## src/rtl/adc_sample_decim.sv

```systemverilog
// adc_sample_decim: offset-binary ADC word -> two's complement, block average of 2^DECIM_LOG2 samples, 2^FIFO_AW-deep output FIFO.
// Latency: the N-th sample in cycle t gives out_valid in t+2 (t+3 with ADC_DC_BLOCK_EN) when the FIFO was empty.
// Backpressure: valid/ready pop; a word arriving while full with no pop is dropped and sets the sticky overflow flag.
// Optional build macro: ADC_DC_BLOCK_EN inserts a registered decimated-rate DC-removal stage ahead of the FIFO.
module adc_sample_decim #(
   parameter int DECIM_LOG2 = 4,
   parameter int FIFO_AW    = 3
) (
   input  logic               clk_in,
   input  logic               rst_n,
   input  logic [11:0]        sample_in,
   input  logic               sample_en,
   output logic [15:0]        out_data,
   output logic               out_valid,
   input  logic               out_ready,
   output logic [FIFO_AW:0]   fifo_level,
   output logic               overflow
);

   localparam int ACC_W = 12 + DECIM_LOG2;
   localparam int DEPTH = 1 << FIFO_AW;
   localparam logic [FIFO_AW:0] DEPTH_L = (FIFO_AW+1)'(DEPTH);

   // ------------------------------------------------------------------
   // Conversion and block accumulator
   // ------------------------------------------------------------------
   logic signed [11:0]        s_conv;
   logic signed [ACC_W-1:0]   sum_c;
   logic signed [ACC_W-1:0]   acc_q, acc_d;
   logic [DECIM_LOG2-1:0]     cnt_q, cnt_d;
   logic signed [11:0]        avg_q, avg_d;
   logic                      avg_valid_q, avg_valid_d;

   // Next-state for the accumulator: add the converted sample, or close the block and emit the floored mean.
   always_comb begin
      acc_d       = acc_q;
      cnt_d       = cnt_q;
      avg_d       = avg_q;
      avg_valid_d = 1'b0;
      // Flipping the MSB maps offset-binary midscale 0x800 to zero.
      s_conv      = {~sample_in[11], sample_in[10:0]};
      // The accumulator is wide enough for N full-scale samples, so the sum never wraps.
      sum_c       = acc_q + {{DECIM_LOG2{s_conv[11]}}, s_conv};
      if (sample_en) begin
         if (cnt_q == '1) begin
            // Arithmetic shift floors toward -inf; the mean always fits back into 12 bits.
            avg_d       = 12'(sum_c >>> DECIM_LOG2);
            avg_valid_d = 1'b1;
            acc_d       = '0;
            cnt_d       = '0;
         end else begin
            acc_d = sum_c;
            cnt_d = cnt_q + 1'b1;
         end
      end
   end

   // Accumulator, sample counter and averaged-sample register; reset discards any partial block.
   always_ff @(posedge clk_in) begin
      if (!rst_n) begin
         acc_q       <= '0;
         cnt_q       <= '0;
         avg_q       <= '0;
         avg_valid_q <= 1'b0;
      end else begin
         acc_q       <= acc_d;
         cnt_q       <= cnt_d;
         avg_q       <= avg_d;
         avg_valid_q <= avg_valid_d;
      end
   end

   // ------------------------------------------------------------------
   // FIFO write source: either the raw average or the DC-removed value
   // ------------------------------------------------------------------
   logic        push_vld;
   logic [15:0] push_dat;

`ifdef ADC_DC_BLOCK_EN
   // dc_acc holds 256x the running DC estimate (12.8 fixed point).
   logic signed [19:0] dc_acc_q, dc_acc_d;
   logic signed [12:0] dc_y_q, dc_y_d;
   logic signed [12:0] dc_y_c;
   logic signed [11:0] dc_int;
   logic               dc_vld_q, dc_vld_d;

   // One-pole DC tracker: subtract the integer part of the estimate, then fold the residual back in.
   always_comb begin
      dc_acc_d = dc_acc_q;
      dc_y_d   = dc_y_q;
      dc_vld_d = avg_valid_q;
      // Upper 12 bits equal dc_acc >>> 8 (floor of the estimate).
      dc_int   = dc_acc_q[19:8];
      dc_y_c   = {avg_q[11], avg_q} - {dc_int[11], dc_int};
      if (avg_valid_q) begin
         dc_y_d   = dc_y_c;
         dc_acc_d = dc_acc_q + {{7{dc_y_c[12]}}, dc_y_c};
      end
   end

   // DC stage registers, updated only at the decimated rate.
   always_ff @(posedge clk_in) begin
      if (!rst_n) begin
         dc_acc_q <= '0;
         dc_y_q   <= '0;
         dc_vld_q <= 1'b0;
      end else begin
         dc_acc_q <= dc_acc_d;
         dc_y_q   <= dc_y_d;
         dc_vld_q <= dc_vld_d;
      end
   end

   // Sign-extend the 13-bit residual into the FIFO word.
   always_comb begin
      push_vld = dc_vld_q;
      push_dat = {{3{dc_y_q[12]}}, dc_y_q};
   end
`else
   // Sign-extend the 12-bit average into the FIFO word.
   always_comb begin
      push_vld = avg_valid_q;
      push_dat = {{4{avg_q[11]}}, avg_q};
   end
`endif

   // ------------------------------------------------------------------
   // Show-ahead output FIFO
   // ------------------------------------------------------------------
   logic [15:0]        mem_q [DEPTH];
   logic [FIFO_AW-1:0] wr_ptr_q, wr_ptr_d;
   logic [FIFO_AW-1:0] rd_ptr_q, rd_ptr_d;
   logic [FIFO_AW:0]   level_q, level_d;
   logic               ovf_q, ovf_d;
   logic               full_c, pop_c, push_ok_c;

   // Pointer/level next-state; a pop in the same cycle frees the slot a full-FIFO push needs.
   always_comb begin
      wr_ptr_d  = wr_ptr_q;
      rd_ptr_d  = rd_ptr_q;
      level_d   = level_q;
      full_c    = (level_q == DEPTH_L);
      pop_c     = (level_q != '0) && out_ready;
      push_ok_c = push_vld && (!full_c || pop_c);
      ovf_d     = ovf_q | (push_vld && full_c && !pop_c);
      if (push_ok_c) begin
         wr_ptr_d = wr_ptr_q + 1'b1;
      end
      if (pop_c) begin
         rd_ptr_d = rd_ptr_q + 1'b1;
      end
      if (push_ok_c && !pop_c) begin
         level_d = level_q + 1'b1;
      end else if (!push_ok_c && pop_c) begin
         level_d = level_q - 1'b1;
      end
   end

   // FIFO state; storage is cleared on reset so the head reads 0x0000 out of reset.
   always_ff @(posedge clk_in) begin
      if (!rst_n) begin
         wr_ptr_q <= '0;
         rd_ptr_q <= '0;
         level_q  <= '0;
         ovf_q    <= 1'b0;
         for (int i = 0; i < DEPTH; i++) begin
            mem_q[i] <= '0;
         end
      end else begin
         wr_ptr_q <= wr_ptr_d;
         rd_ptr_q <= rd_ptr_d;
         level_q  <= level_d;
         ovf_q    <= ovf_d;
         if (push_ok_c) begin
            mem_q[wr_ptr_q] <= push_dat;
         end
      end
   end

   // Outputs reflect the FIFO head and registered status directly.
   always_comb begin
      out_data   = mem_q[rd_ptr_q];
      out_valid  = (level_q != '0);
      fifo_level = level_q;
      overflow   = ovf_q;
   end

endmodule

```

## config.mk

```make
export PLATFORM = ihp-sg13g2
export DESIGN_NAME = adc_sample_decim
export DESIGN_NICKNAME = d
export VERILOG_FILES = /design/src/rtl/adc_sample_decim.sv
export SDC_FILE = /design/constraint.sdc
export NUM_CORES = 1
export LEC_CHECK = 0
export CAP_MARGIN = 15
export CORE_ASPECT_RATIO = 0.8
export CORE_UTILIZATION = 63
export DETAILED_ROUTE_END_ITERATION = 16
export DONT_BUFFER_PORTS = 1
export HOLD_SLACK_MARGIN = 0.12
export MAX_ROUTING_LAYER = Metal4
export PLACE_DENSITY = 0.82
export SKIP_CTS_REPAIR_TIMING = 1
export SLEW_MARGIN = 10
export SYNTH_ARGS = -nofsm -noshare
export SYNTH_HDL_FRONTEND = slang
export SYNTH_SLANG_ARGS = --single-unit
```

## constraint.sdc

```tcl
create_clock -name clk_in -period 3.2 [get_ports clk_in]
set_clock_uncertainty 0.15 [all_clocks]
set_input_delay 0.48 -clock clk_in [delete_from_list [all_inputs] [get_ports clk_in]]
set_output_delay 0.48 -clock clk_in [all_outputs]
set_load 0.01 [all_outputs]
```

## After elaboration in Yosys (flattened, before gate mapping)

Memories as Yosys holds them, arrays and structs flattened. A register that Yosys moved wholly into a read port is not among the register bits.
Index checks and enable logic that the tools add are counted.

| operators by class | value |
|---|---|
| mux-type cells | 14 |
| reduce and logical (&&, ||, !) cells | 15 |
| bitwise operators | 2 |
| equality and inequality tests | 2 |
| add/subtract/negate cells | 6 |

Operators with widths:

| kind | count |
|---|---|
| 16-bit 2-to-1 mux | 2 |
| 16-bit adder | 1 |
| 16-bit OR reduction | 1 |
| 4-bit 2-to-1 mux | 3 |
| 3-bit 2-to-1 mux | 3 |
| 4-bit by 1-bit adder with 4-bit output, second input constant | 2 |
| 4-bit equality test, second input constant | 2 |
| 3-bit by 1-bit adder with 3-bit output, second input constant | 2 |
| 1-bit logical AND | 6 |
| 1-bit 2-to-1 mux | 6 |
| 2-bit AND reduction | 2 |
| 4-bit nonzero test | 1 |
| 4-bit by 1-bit subtractor with 4-bit output, second input constant | 1 |
| 1-bit logical NOT | 3 |
| 2-bit nonzero test | 1 |
| 1-bit logical OR | 1 |
| 1-bit inverter | 1 |
| 1-bit OR | 1 |

| storage, ports and cells | value |
|---|---|
| memories | 1 |
| input port bits | 16 |
| bits in writable memories | 128 |
| logic and storage cells | 48 |
| register bits | 44 |
| output and inout port bits | 22 |

Memories:

| memory | words | bits a word | rd ports | clocked after memory_dff | wr ports | RTL line | text |
|---|---|---|---|---|---|---|---|
| mem_q | 8 | 16 | 1 | 1 | 8 | 130 | `logic [15:0] mem_q [DEPTH];` |

## Logic depth before layout (Yosys ltp)

Gate-level depths: netlist of the first run.

| logic depth | value |
|---|---|
| depth in word-level cells | 9 |
| gate-level depth with buffers | 12 |
| mapped depth without buffers | 9 |

## Least setup slack after synthesis of the first run

OpenSTA, ideal clock, no wires.

| path | value |
|---|---|
| path type | input to register |
| start | input sample_in[3] |
| end | register acc_q[12] |
| path buffers | 2 |
| data required time | 2.924 ns |
| slack | 1.081 ns |
| stages on the path | 11 |
| data arrival time | 1.843 ns |
| library setup time | 0.126 ns |
| cells stage by stage | nand2_1 -> and3_1 -> buf_8 -> a22oi_1 -> a221oi_1 -> nand3_1 -> buf_2 -> and4_1 -> nor4_1 -> mux2_1 -> a21oi_1 |

| between the ends | value |
|---|---|
| longest elaborated chain between the ends | 2 |

RTL lines:

| item | RTL line | text |
|---|---|---|
| from (decl) | 11 | `input logic [11:0] sample_in,` |
| 16-bit adder | 43 | `sum_c = acc_q + {{DECIM_LOG2{s_conv[11]}}, s_conv};` |
| 16-bit 2-to-1 mux | 45 | `if (cnt_q == '1) begin` |
| to (signal assigned) | 61 | `acc_q <= '0;` |
| to (signal assigned) | 66 | `acc_q <= acc_d;` |
| to (decl) | 29 | `logic signed [ACC_W-1:0] acc_q, acc_d;` |

Every way passes these cells.
A chain may end at the register's enable or synchronous reset.

==> out/metrics.yaml, run 1 <==
status:
  violations: "fanout limit"
  status: "finished with violations"
floorplanning:
  die_w_um: 200.9
  core_sq_um: 21280
  die_h_um: 167.7
  die_area_sq_um: 33690
  tap_cells: 0
  io_pins: 38
  initial_core_util: 0.6516
  rows: 34
job:
  max_cap_violations: 0
cts:
  htreeDepth: 5
  clkSinkCount: 143
  clk_pin_slew_ns: 0.02
  cts-buffers-inserted: 49
  clockRootBuffer: "buf_8"
  cts_tree: "done"
  clk_latency_ns: 0.37
  clockBufferDepth: 3
route:
  drtAntennaViolNets: 0
  routedWlPerCell_um: 24.75
  drc_errors: 0
  drt_wl_total_um: 24480
  vias: 6008
  drtIter0Drc: 418
  viasPerCell: 6.075
  dr.pass1.iters: 4
critical_path:
  path_cells: "buf_1 -> mux4_1 -> mux2_1"
  cp_slowest_cell: "buf_1"
  worstSetupPathType: "reg2out"
  start_kind: "flop"
  crit_family: "multiplexers"
  critPathArrivalTime_ns: 1.63
  path_buf_inv: 1
  cp_max_fo: 8
  ff2ff_path_depth: 9
  cp_slowest_stage_delay_ns: 0.38
  cp.required_ns: 2.57
  cp_num_cells: 3
  end_kind: "primary output"
final_layout:
  fin_area_sq_um: 16130
  drive_gt1_frac: 0.05662
  fillers: 898
  multi_input_area_sq_um: 5962
  layout_commonest_cell: "nand2_1"
  final_cell_mix: "nand2_1, dfrbpq_1, tiehi"
  antenna_cells: 0
  area_growth_pct: 16.32
  regArea_sq_um: 7005
  nNetsFinal: 992
grt:
  grt_first_pass_wirelength_um: 39270
  gr-total-overflow: 0
  grt_usage: 0.1367
  grt_pass1_vias: 5969
  grt_max_degree: 100
  antenna_found_initial: 0
synth:
  synth_top_area_frac: 0.5052
  synth.distinct_cells: 36
  yosysTopAreaCell: "dfrbpq_1"
  ys_warn_count: 1
  yosys-top-cells-area: "dfrbpq_1, nand2_1, o21ai_1, mux4_1, buf_1"
  synth_cells: 821
  ys_seq_area_frac: 0.5052
  synth.avg_cell_area_sq_um: 16.89
  synth_seq_cells: 143
  syn_area_sq_um: 13870
placement:
  place_area_sq_um: 14530
  portBuffers: 0
  gp_congestion: 0.5824
  pre_cts_ws_ns: 0.7893
  dp_hpwl_um: 17540
pwr:
  vdd_drop_max_mv: 4.842
  powerDensity_nw_per_um2: 301.8
  p_total_mw: 4.868
  power_leakage_nw: 420.4
sta:
  drv_slew: 0
  fanout_violations: 1
  hold_violations: 0
  setup_violations: 0
  fmax_mhz: 442.0
  worst_slew_pin_slew_ns: 0.4310
  slew_headroom: 0.8281
  rsz0062_at_grt: "false"
  min_period_ns: 2.262
  setup_slack_ns: 0.9376
  period_share: 0.7070
  fin_setup_tns_ns: 0
worst_hold_path:
  holdCritPathClass: "in2reg"
  hold_depth: 2
## through the flow
stage          utilization  std cells  hold WS [ns]
3_3_place_gp        0.6826        924        0.1249
5_1_grt             0.7579        989        0.1221
4_1_cts             0.7571        988        0.1080
2_1_floorplan            -        963        0.1164
3_5_place_dp        0.6826        924        0.1325
6_report            0.7579        989       0.09238
## final cells by class
| class | instances | share of cell area |
|---|---|---|
| inverter | 33 | 0.01114 |
| sequential | 143 | 0.4343 |
| tie | 143 | 0.06434 |
| clock buffer | 49 | 0.09325 |
| multi-input combinational | 558 | 0.3696 |
| timing repair buffer | 48 | 0.02227 |
| clock inverter | 15 | 0.005062 |
## cell usage after synthesis
library cell,count
a21oi_1,18
a22oi_1,24
nand3_1,46
buf_8,2
buf_4,5
or4_2,1
mux2_2,2
mux2_1,22
mux4_1,24
and3_1,4
and2_1,5
nand3b_1,2
nor4_1,5
nand2_1,150
nor2b_1,4
nand4_1,7
nand2b_1,4
nor3_1,7
nor2_1,68
a21oi_2,1
or4_1,4
or2_2,1
dfrbpq_1,143
buf_1,68
inv_1,33
xnor2_1,17
and4_1,2
o21ai_1,102
nand2_2,1
a221oi_1,6
tiehi,1
a21o_1,3
xor2_1,18
or3_1,2
buf_2,11
or2_1,8
## cell families (layout without fill, tap and decap cells)
group	after synthesis	after routing	synth area share
simple gates	321	321	0.1883
compound gates	154	154	0.1074
flops	143	143	0.5052
buf+inv	119	145	0.06438
mux	48	48	0.09761
xor+xnor	35	35	0.03664
other cells	1	143	0.0005234
## where the power goes
group | internal (mW) | switching [mW] | total [mW]
clock | 1.49 | 0.652 | 2.15
sequential | 2.46 | 0.0279 | 2.49
combinational | 0.0999 | 0.129 | 0.229
## layer usage
metal | wire length (um) | share of wire | GRT usage
Metal2 | 13530 | 0.55 | 0.2602
Metal3 | 10140 | 0.41 | 0.1458
Metal4 | 810 | 0.033 | 0.001948
Metal5 | 0 | 0 | -
## registers in the layout (all words and copies together), names as in the netlist, named ones only
name and flops:
wr_ptr_q 3, rd_ptr_q 3, avg_valid_q 1, mem_q 96
overflow 1, fifo_level 4, cnt_q 4, acc_q 16
avg_q 12
## worst paths after layout
path,slack (ns),from,to
hold / removal,0.09,rst_n,avg_q[7]
hold reg to reg,0.14,mem_q[1][1],mem_q[1][1]
setup / recovery,0.94,flop,out_data[11]
setup reg to reg,1.01,acc_q[4],acc_q[12]
(Power assumes the default switching activity.)
==> run 2, diff against run 1 <==
Clock period 3.2 ns to 2.3 ns, I/O delays scaled along.
==> out/metrics.yaml, run 2 (synthesis results as in run 1) <==
critical_path:
  cp_max_fo: 15
  critPathArrivalTime_ns: 2.24
  path_buf_inv: 4
  cp_slowest_stage_delay_ns: 0.59
  cp.required_ns: 2.39
  cp_slowest_cell: "dlygate4sd3_1"
  worstSetupPathType: "in2reg"
  end_kind: "flop"
  start_kind: "input pin"
  path_cells: "dlygate4sd3_1 -> inv_1 -> nor2_1 -> buf_1 -> o21ai_1 -> dlygate4sd3_1 -> nor2_1"
  crit_family: "buffers and inverters"
final_layout:
  final_cell_mix: "nand2_1, dfrbpq_1, tiehi"
  multi_input_area_sq_um: 5962
  nNetsFinal: 1015
  area_growth_pct: 18.71
  finalNonFillerCells: 1012
  fin_area_sq_um: 16460
  regMostFlops: "mem_q"
  drive_gt1_frac: 0.05632
  largest_reg_flops: 96
  antenna_cells: 0
  layout_commonest_cell: "nand2_1"
  reg_top3: "mem_q x96, acc_q x16, avg_q x12"
  fillers: 855
  regArea_sq_um: 7005
job:
  max_cap_violations: 0
floorplanning:
  die_h_um: 167.7
  die_area_sq_um: 33690
  die_w_um: 200.9
  rows: 34
  core_sq_um: 21280
  tap_cells: 0
  initial_core_util: 0.6516
  io_pins: 38
sta:
  hold_ws_ns: 0.1195
  fin_setup_tns_ns: 0
  drv_slew: 0
  period_share: 0.9318
  hold_violations: 0
  worst_slew_pin_slew_ns: 0.3904
  rsz0062_at_grt: "false"
  setup_violations: 0
  fmax_mhz: 466.6
  min_period_ns: 2.143
  slew_headroom: 0.8443
  setup_slack_ns: 0.1569
  fanout_violations: 3
cts:
  cts-buffers-inserted: 49
  clkSinkCount: 143
  clk_pin_slew_ns: 0.03
  cts_tree: "done"
  htreeDepth: 5
  clockBufferDepth: 3
  clk_latency_ns: 0.36
  clockRootBuffer: "buf_8"
grt:
  grt_usage: 0.1395
  grt_max_degree: 100
  antenna_found_initial: 0
  grt_first_pass_wirelength_um: 40520
  gr-total-overflow: 0
  grt_pass1_vias: 6107
route:
  drtIter0Drc: 323
  dr.pass1.iters: 5
  routedWlPerCell_um: 25.33
  drc_errors: 0
  vias: 6169
  viasPerCell: 6.096
  drt_wl_total_um: 25630
  drtAntennaViolNets: 0
status:
  violations: "fanout limit"
  status: "finished with violations"
worst_hold_path:
  holdCritPathClass: "in2reg"
placement:
  dp.cells: 932
  place_area_sq_um: 14590
  pre_cts_ws_ns: 0.1351
  dp_hpwl_um: 18000
  portBuffers: 0
  gp_congestion: 0.5856
pwr:
  vdd_drop_max_mv: 8.972
  power_leakage_nw: 409.3
  powerDensity_nw_per_um2: 413.6
## run 2: cell count changes in the layout (fill, tap and decap cells not counted)
cell / change
buf_1: +8
dlygate4sd3_1: +14
buf_16: +1
## run 2: per-layer routing
layer,routed length [um],global-route usage,vias up
Metal2,14250,0.2641,2819
Metal1,-,-,3150
Metal3,10370,0.1511,200
Metal4,1005,0.0002598,0
Metal5,0,-,-
## run 2: stage by stage
step                        util  total power, mW
after floorplan                -            3.782
after global placement    0.6853            3.783
after detailed placement  0.6853            3.801
after CTS                 0.7598            6.776
after global routing      0.7735            7.002
final                     0.7735            6.809
## run 2: where the power goes
| part | internal, mW | switching [mW] |
|---|---|---|
| clock network | 2.08 | 0.903 |
| logic | 0.156 | 0.204 |
| registers | 3.43 | 0.0383 |
| total | 5.66 | 1.14 |
## run 2: path summary, 6_finish.rpt
| kind | cells after the start | startpoint | slack (ns) | to |
|---|---|---|---|---|
| worst max-delay path | 7 | sample_en | 0.16 | avg_q[5] |
| worst min-delay path | 4 | rst_n | 0.12 | mem_q[5][0] |
| worst max register to register | 9 | acc_q[8] | 0.19 | acc_q[12] |
| worst min register to register | 2 | mem_q[1][14] | 0.14 | mem_q[1][14] |
## run 2: area by class of cell
| type | count | area share |
|---|---|---|
| clock inverters | 15 | 0.004960 |
| inverters | 33 | 0.01091 |
| repair buffers | 71 | 0.04199 |
| clock buffers | 49 | 0.09137 |
| tie cells | 143 | 0.06304 |
| flip-flops and latches | 143 | 0.4255 |
| multi-input cells | 558 | 0.3622 |
## run 2: worst register-to-register path, delay by kind of cell (launching register included)
kind | cells | stage delay, ns
mux | 1 | 0.22
compound gates | 2 | 0.28
simple gates | 5 | 0.92
flops | 1 | 0.24
xor+xnor | 1 | 0.17
==> run 3, diff against run 2 <==
--- a/config.mk
+++ b/config.mk
@@ -6,7 +6,8 @@
 export NUM_CORES = 1
 export LEC_CHECK = 0
+export ABC_AREA = 1
 export CAP_MARGIN = 15
 export CORE_ASPECT_RATIO = 0.8
-export CORE_UTILIZATION = 63
+export CORE_UTILIZATION = 62
 export DETAILED_ROUTE_END_ITERATION = 16
 export DONT_BUFFER_PORTS = 1
@@ -15,4 +16,5 @@
 export PLACE_DENSITY = 0.82
 export SKIP_CTS_REPAIR_TIMING = 1
+export SKIP_LAST_GASP = 1
 export SLEW_MARGIN = 10
 export SYNTH_ARGS = -nofsm -noshare
==> constraint.sdc (replaced) <==
create_clock -name clk_in -period 2.3 [get_ports clk_in]
set_clock_uncertainty 0.15 [all_clocks]
set_input_delay 0.46 -clock clk_in [delete_from_list [all_inputs] [get_ports clk_in]]
set_output_delay 0.46 -clock clk_in [all_outputs]
set_load 0.01 [all_outputs]
==> out/metrics.yaml, run 3 <==
final_layout:
  area_growth_pct: 22.16
  regArea_sq_um: 7007
  final_cell_mix: "o21ai_1, nand2_1, tiehi"
  regMostFlops: "mem_q"
  antenna_cells: 0
  nNetsFinal: 1068
  multi_input_area_sq_um: 5042
  layout_commonest_cell: "o21ai_1"
  final_util: 0.7827
  fillers: 791
  largest_reg_flops: 96
  reg_top3: "mem_q x96, acc_q x16, avg_q x12"
  drive_gt1_frac: 0.07324
pwr:
  vdd_drop_max_mv: 10.16
  power_frac_seq: 0.504
  powerDensity_nw_per_um2: 446.3
  p_int_mw: 5.715
  power_leakage_nw: 379.9
  swShare: 0.1818
  combinationalPowerShare: 0.069
  power.clock.fraction: 0.427
  p_sw_mw: 1.270
  p_total_mw: 6.986
sta:
  fanout_violations: 1
  period_share: 0.9482
  setup_violations: 0
  slew_headroom: 0.8857
  drv_slew: 0
  hold_violations: 0
  rsz0062_at_grt: "false"
  worst_slew_pin_slew_ns: 0.2866
  fmax_mhz: 458.5
  min_period_ns: 2.181
floorplanning:
  rows: 33
  die_h_um: 163.6
  die_w_um: 195.7
  die_area_sq_um: 32020
  core_sq_um: 20000
  tap_cells: 0
  io_pins: 38
  initial_core_util: 0.6407
cts:
  htreeDepth: 5
  clkSinkCount: 143
  clockBufferDepth: 3
  clk_latency_ns: 0.37
  cts-buffers-inserted: 49
  clk_pin_slew_ns: 0.02
  cts_tree: "done"
  clockRootBuffer: "buf_8"
critical_path:
  cp.required_ns: 1.69
  reg2reg_slack_ns: 0.30
  rr_startpoint: "fifo_level[0]"
  start_kind: "flop"
  critPathArrivalTime_ns: 1.57
  cp_max_fo: 8
  worstSetupPathType: "reg2out"
  ff2ff_path_depth: 12
  end_kind: "primary output"
  path_cells: "inv_2 -> buf_2 -> buf_1 -> buf_1 -> a21oi_1 -> o21ai_1 -> o21ai_1 -> mux2_1"
  cp_slowest_cell: "dfrbpq_2"
  path_buf_inv: 4
  r2r_end: "mem_q[6][5]"
  cp_slowest_stage_delay_ns: 0.25
  crit_family: "buffers and inverters"
synth:
  synth.avg_cell_area_sq_um: 15.33
  yosys-top-cells-area: "dfrbpq_1, o21ai_1, nand2_1, a21oi_1, inv_1"
  ys_top_cells_by_count: "o21ai_1, nand2_1, dfrbpq_1"
  yosysMostFrequentCell: "o21ai_1"
  synth_seq_cells: 143
  ys_seq_area_frac: 0.5467
  synth_top_area_frac: 0.5467
  syn_area_sq_um: 12810
  synth_cells: 836
  synth.distinct_cells: 25
  ys_warn_count: 1
  yosysTopAreaCell: "dfrbpq_1"
  yosys_most_used_dff: "dfrbpq_1"
status:
  status: "finished with violations"
  violations: "fanout limit"
placement:
  portBuffers: 0
  dp_hpwl_um: 16990
  gp_congestion: 0.5732
route:
  routedWlPerCell_um: 22.60
  viasPerCell: 5.605
  drtIter0Drc: 318
  drc_errors: 0
  dr.pass1.iters: 5
  vias: 5969
  drt_wl_total_um: 24070
  wl_metal4_um: 777
  dr_wl_metal3_um: 10760
  drtAntennaViolNets: 0
  metal2_length_um: 12530
grt:
  grt_first_pass_wirelength_um: 38640
  grt_usage: 0.1441
  grt_max_degree: 17
  grt_pass1_vias: 6084
  gr-total-overflow: 0
  antenna_found_initial: 0
worst_hold_path:
  hold_depth: 2
  holdPathEnd: "mem_q[5][1]"
  holdCritPathClass: "reg2reg"
  min-delay-start: "mem_q[5][1]"
job:
  max_cap_violations: 0
==> run 3: cell count changes after synthesis, sizes merged, moves of 12 or more <==
cell	previous run	this run
a21oi	19	55
a22oi	24	0
buf	86	46
inv	33	76
mux2	24	12
mux4	24	0
nand2	151	189
nand3	46	6
o21ai	102	202
==> run 3: kinds of logic after synthesis <==
group,share of synthesized area
simple gates,0.1672
compound gates,0.1844
flops,0.5467
buf+inv,0.05919
xor+xnor,0.02492
mux,0.01699
other cells,0.0005664
==> run 3: metal layers <==
| metal | share of wire | vias to the layer above | GRT usage |
|---|---|---|---|
| Metal1 | - | 3147 | - |
| Metal4 | 0.032 | 0 | 0 |
| Metal3 | 0.45 | 146 | 0.1630 |
| Metal5 | 0 | - | - |
| Metal2 | 0.52 | 2676 | 0.2628 |
==> run 3: area by class of cell <==
| class | instances | share of cell area |
|---|---|---|
| repair buffers | 69 | 0.03593 |
| clock inverters | 15 | 0.005216 |
| inverters | 76 | 0.02666 |
| flip-flops and latches | 143 | 0.4477 |
| multi-input cells | 570 | 0.3221 |
| clock buffers | 49 | 0.09609 |
| tie cells | 143 | 0.06630 |
==> run 3: power by group through the flow <==
stage	sequential, mW	clock (mW)	combinational, mW
after floorplan	3.53	0	0.376
after global placement	3.55	0	0.448
after detailed placement	3.55	0	0.458
after CTS	3.52	2.99	0.464
after global routing	3.53	3.12	0.546
final	3.52	2.98	0.481
==> run 3: how the worst max path moves through the flow <==
stage	cells past startpoint	endpoint	slack [ns]	from
floorplan	20	acc_q[15]	0.39	sample_in[0]
global placement	20	acc_q[15]	0.28	sample_in[0]
detailed placement	20	acc_q[15]	0.22	sample_in[0]
CTS	8	out_data[8]	-0.09	flop
global route	8	out_data[8]	0.02	flop
finish	8	out_data[8]	0.12	flop
==> run 3: worst register-to-register path, stage delays in order (launching register included) <==
cell and delay, ns:
dfrbpq_1 0.26, nor3_2 0.09, inv_1 0.05, nor3_2 0.04
nor2_1 0.17, inv_2 0.10, nor2_1 0.15, nand2_1 0.13
nor2_1 0.16, a21oi_1 0.23, buf_1 0.21, nand2_1 0.07
o21ai_1 0.06
==> run 3: through the flow <==
| stage | setup TNS (ns) | hold slack (ns) | setup WS [ns] | cells | area [sq um] |
|---|---|---|---|---|---|
| after floorplan | 0 | 0.1071 | 0.3902 | 978 | 13840 |
| after global placement | 0 | 0.1256 | 0.2766 | 996 | 13980 |
| after detailed placement | 0 | 0.1311 | 0.2200 | 996 | 13980 |
| after CTS | -0.3309 | 0.01533 | -0.09046 | 1060 | 15570 |
| after global routing | 0 | 0.1410 | 0.01786 | 1065 | 15650 |
| final | 0 | 0.1380 | 0.1192 | 1065 | 15650 |
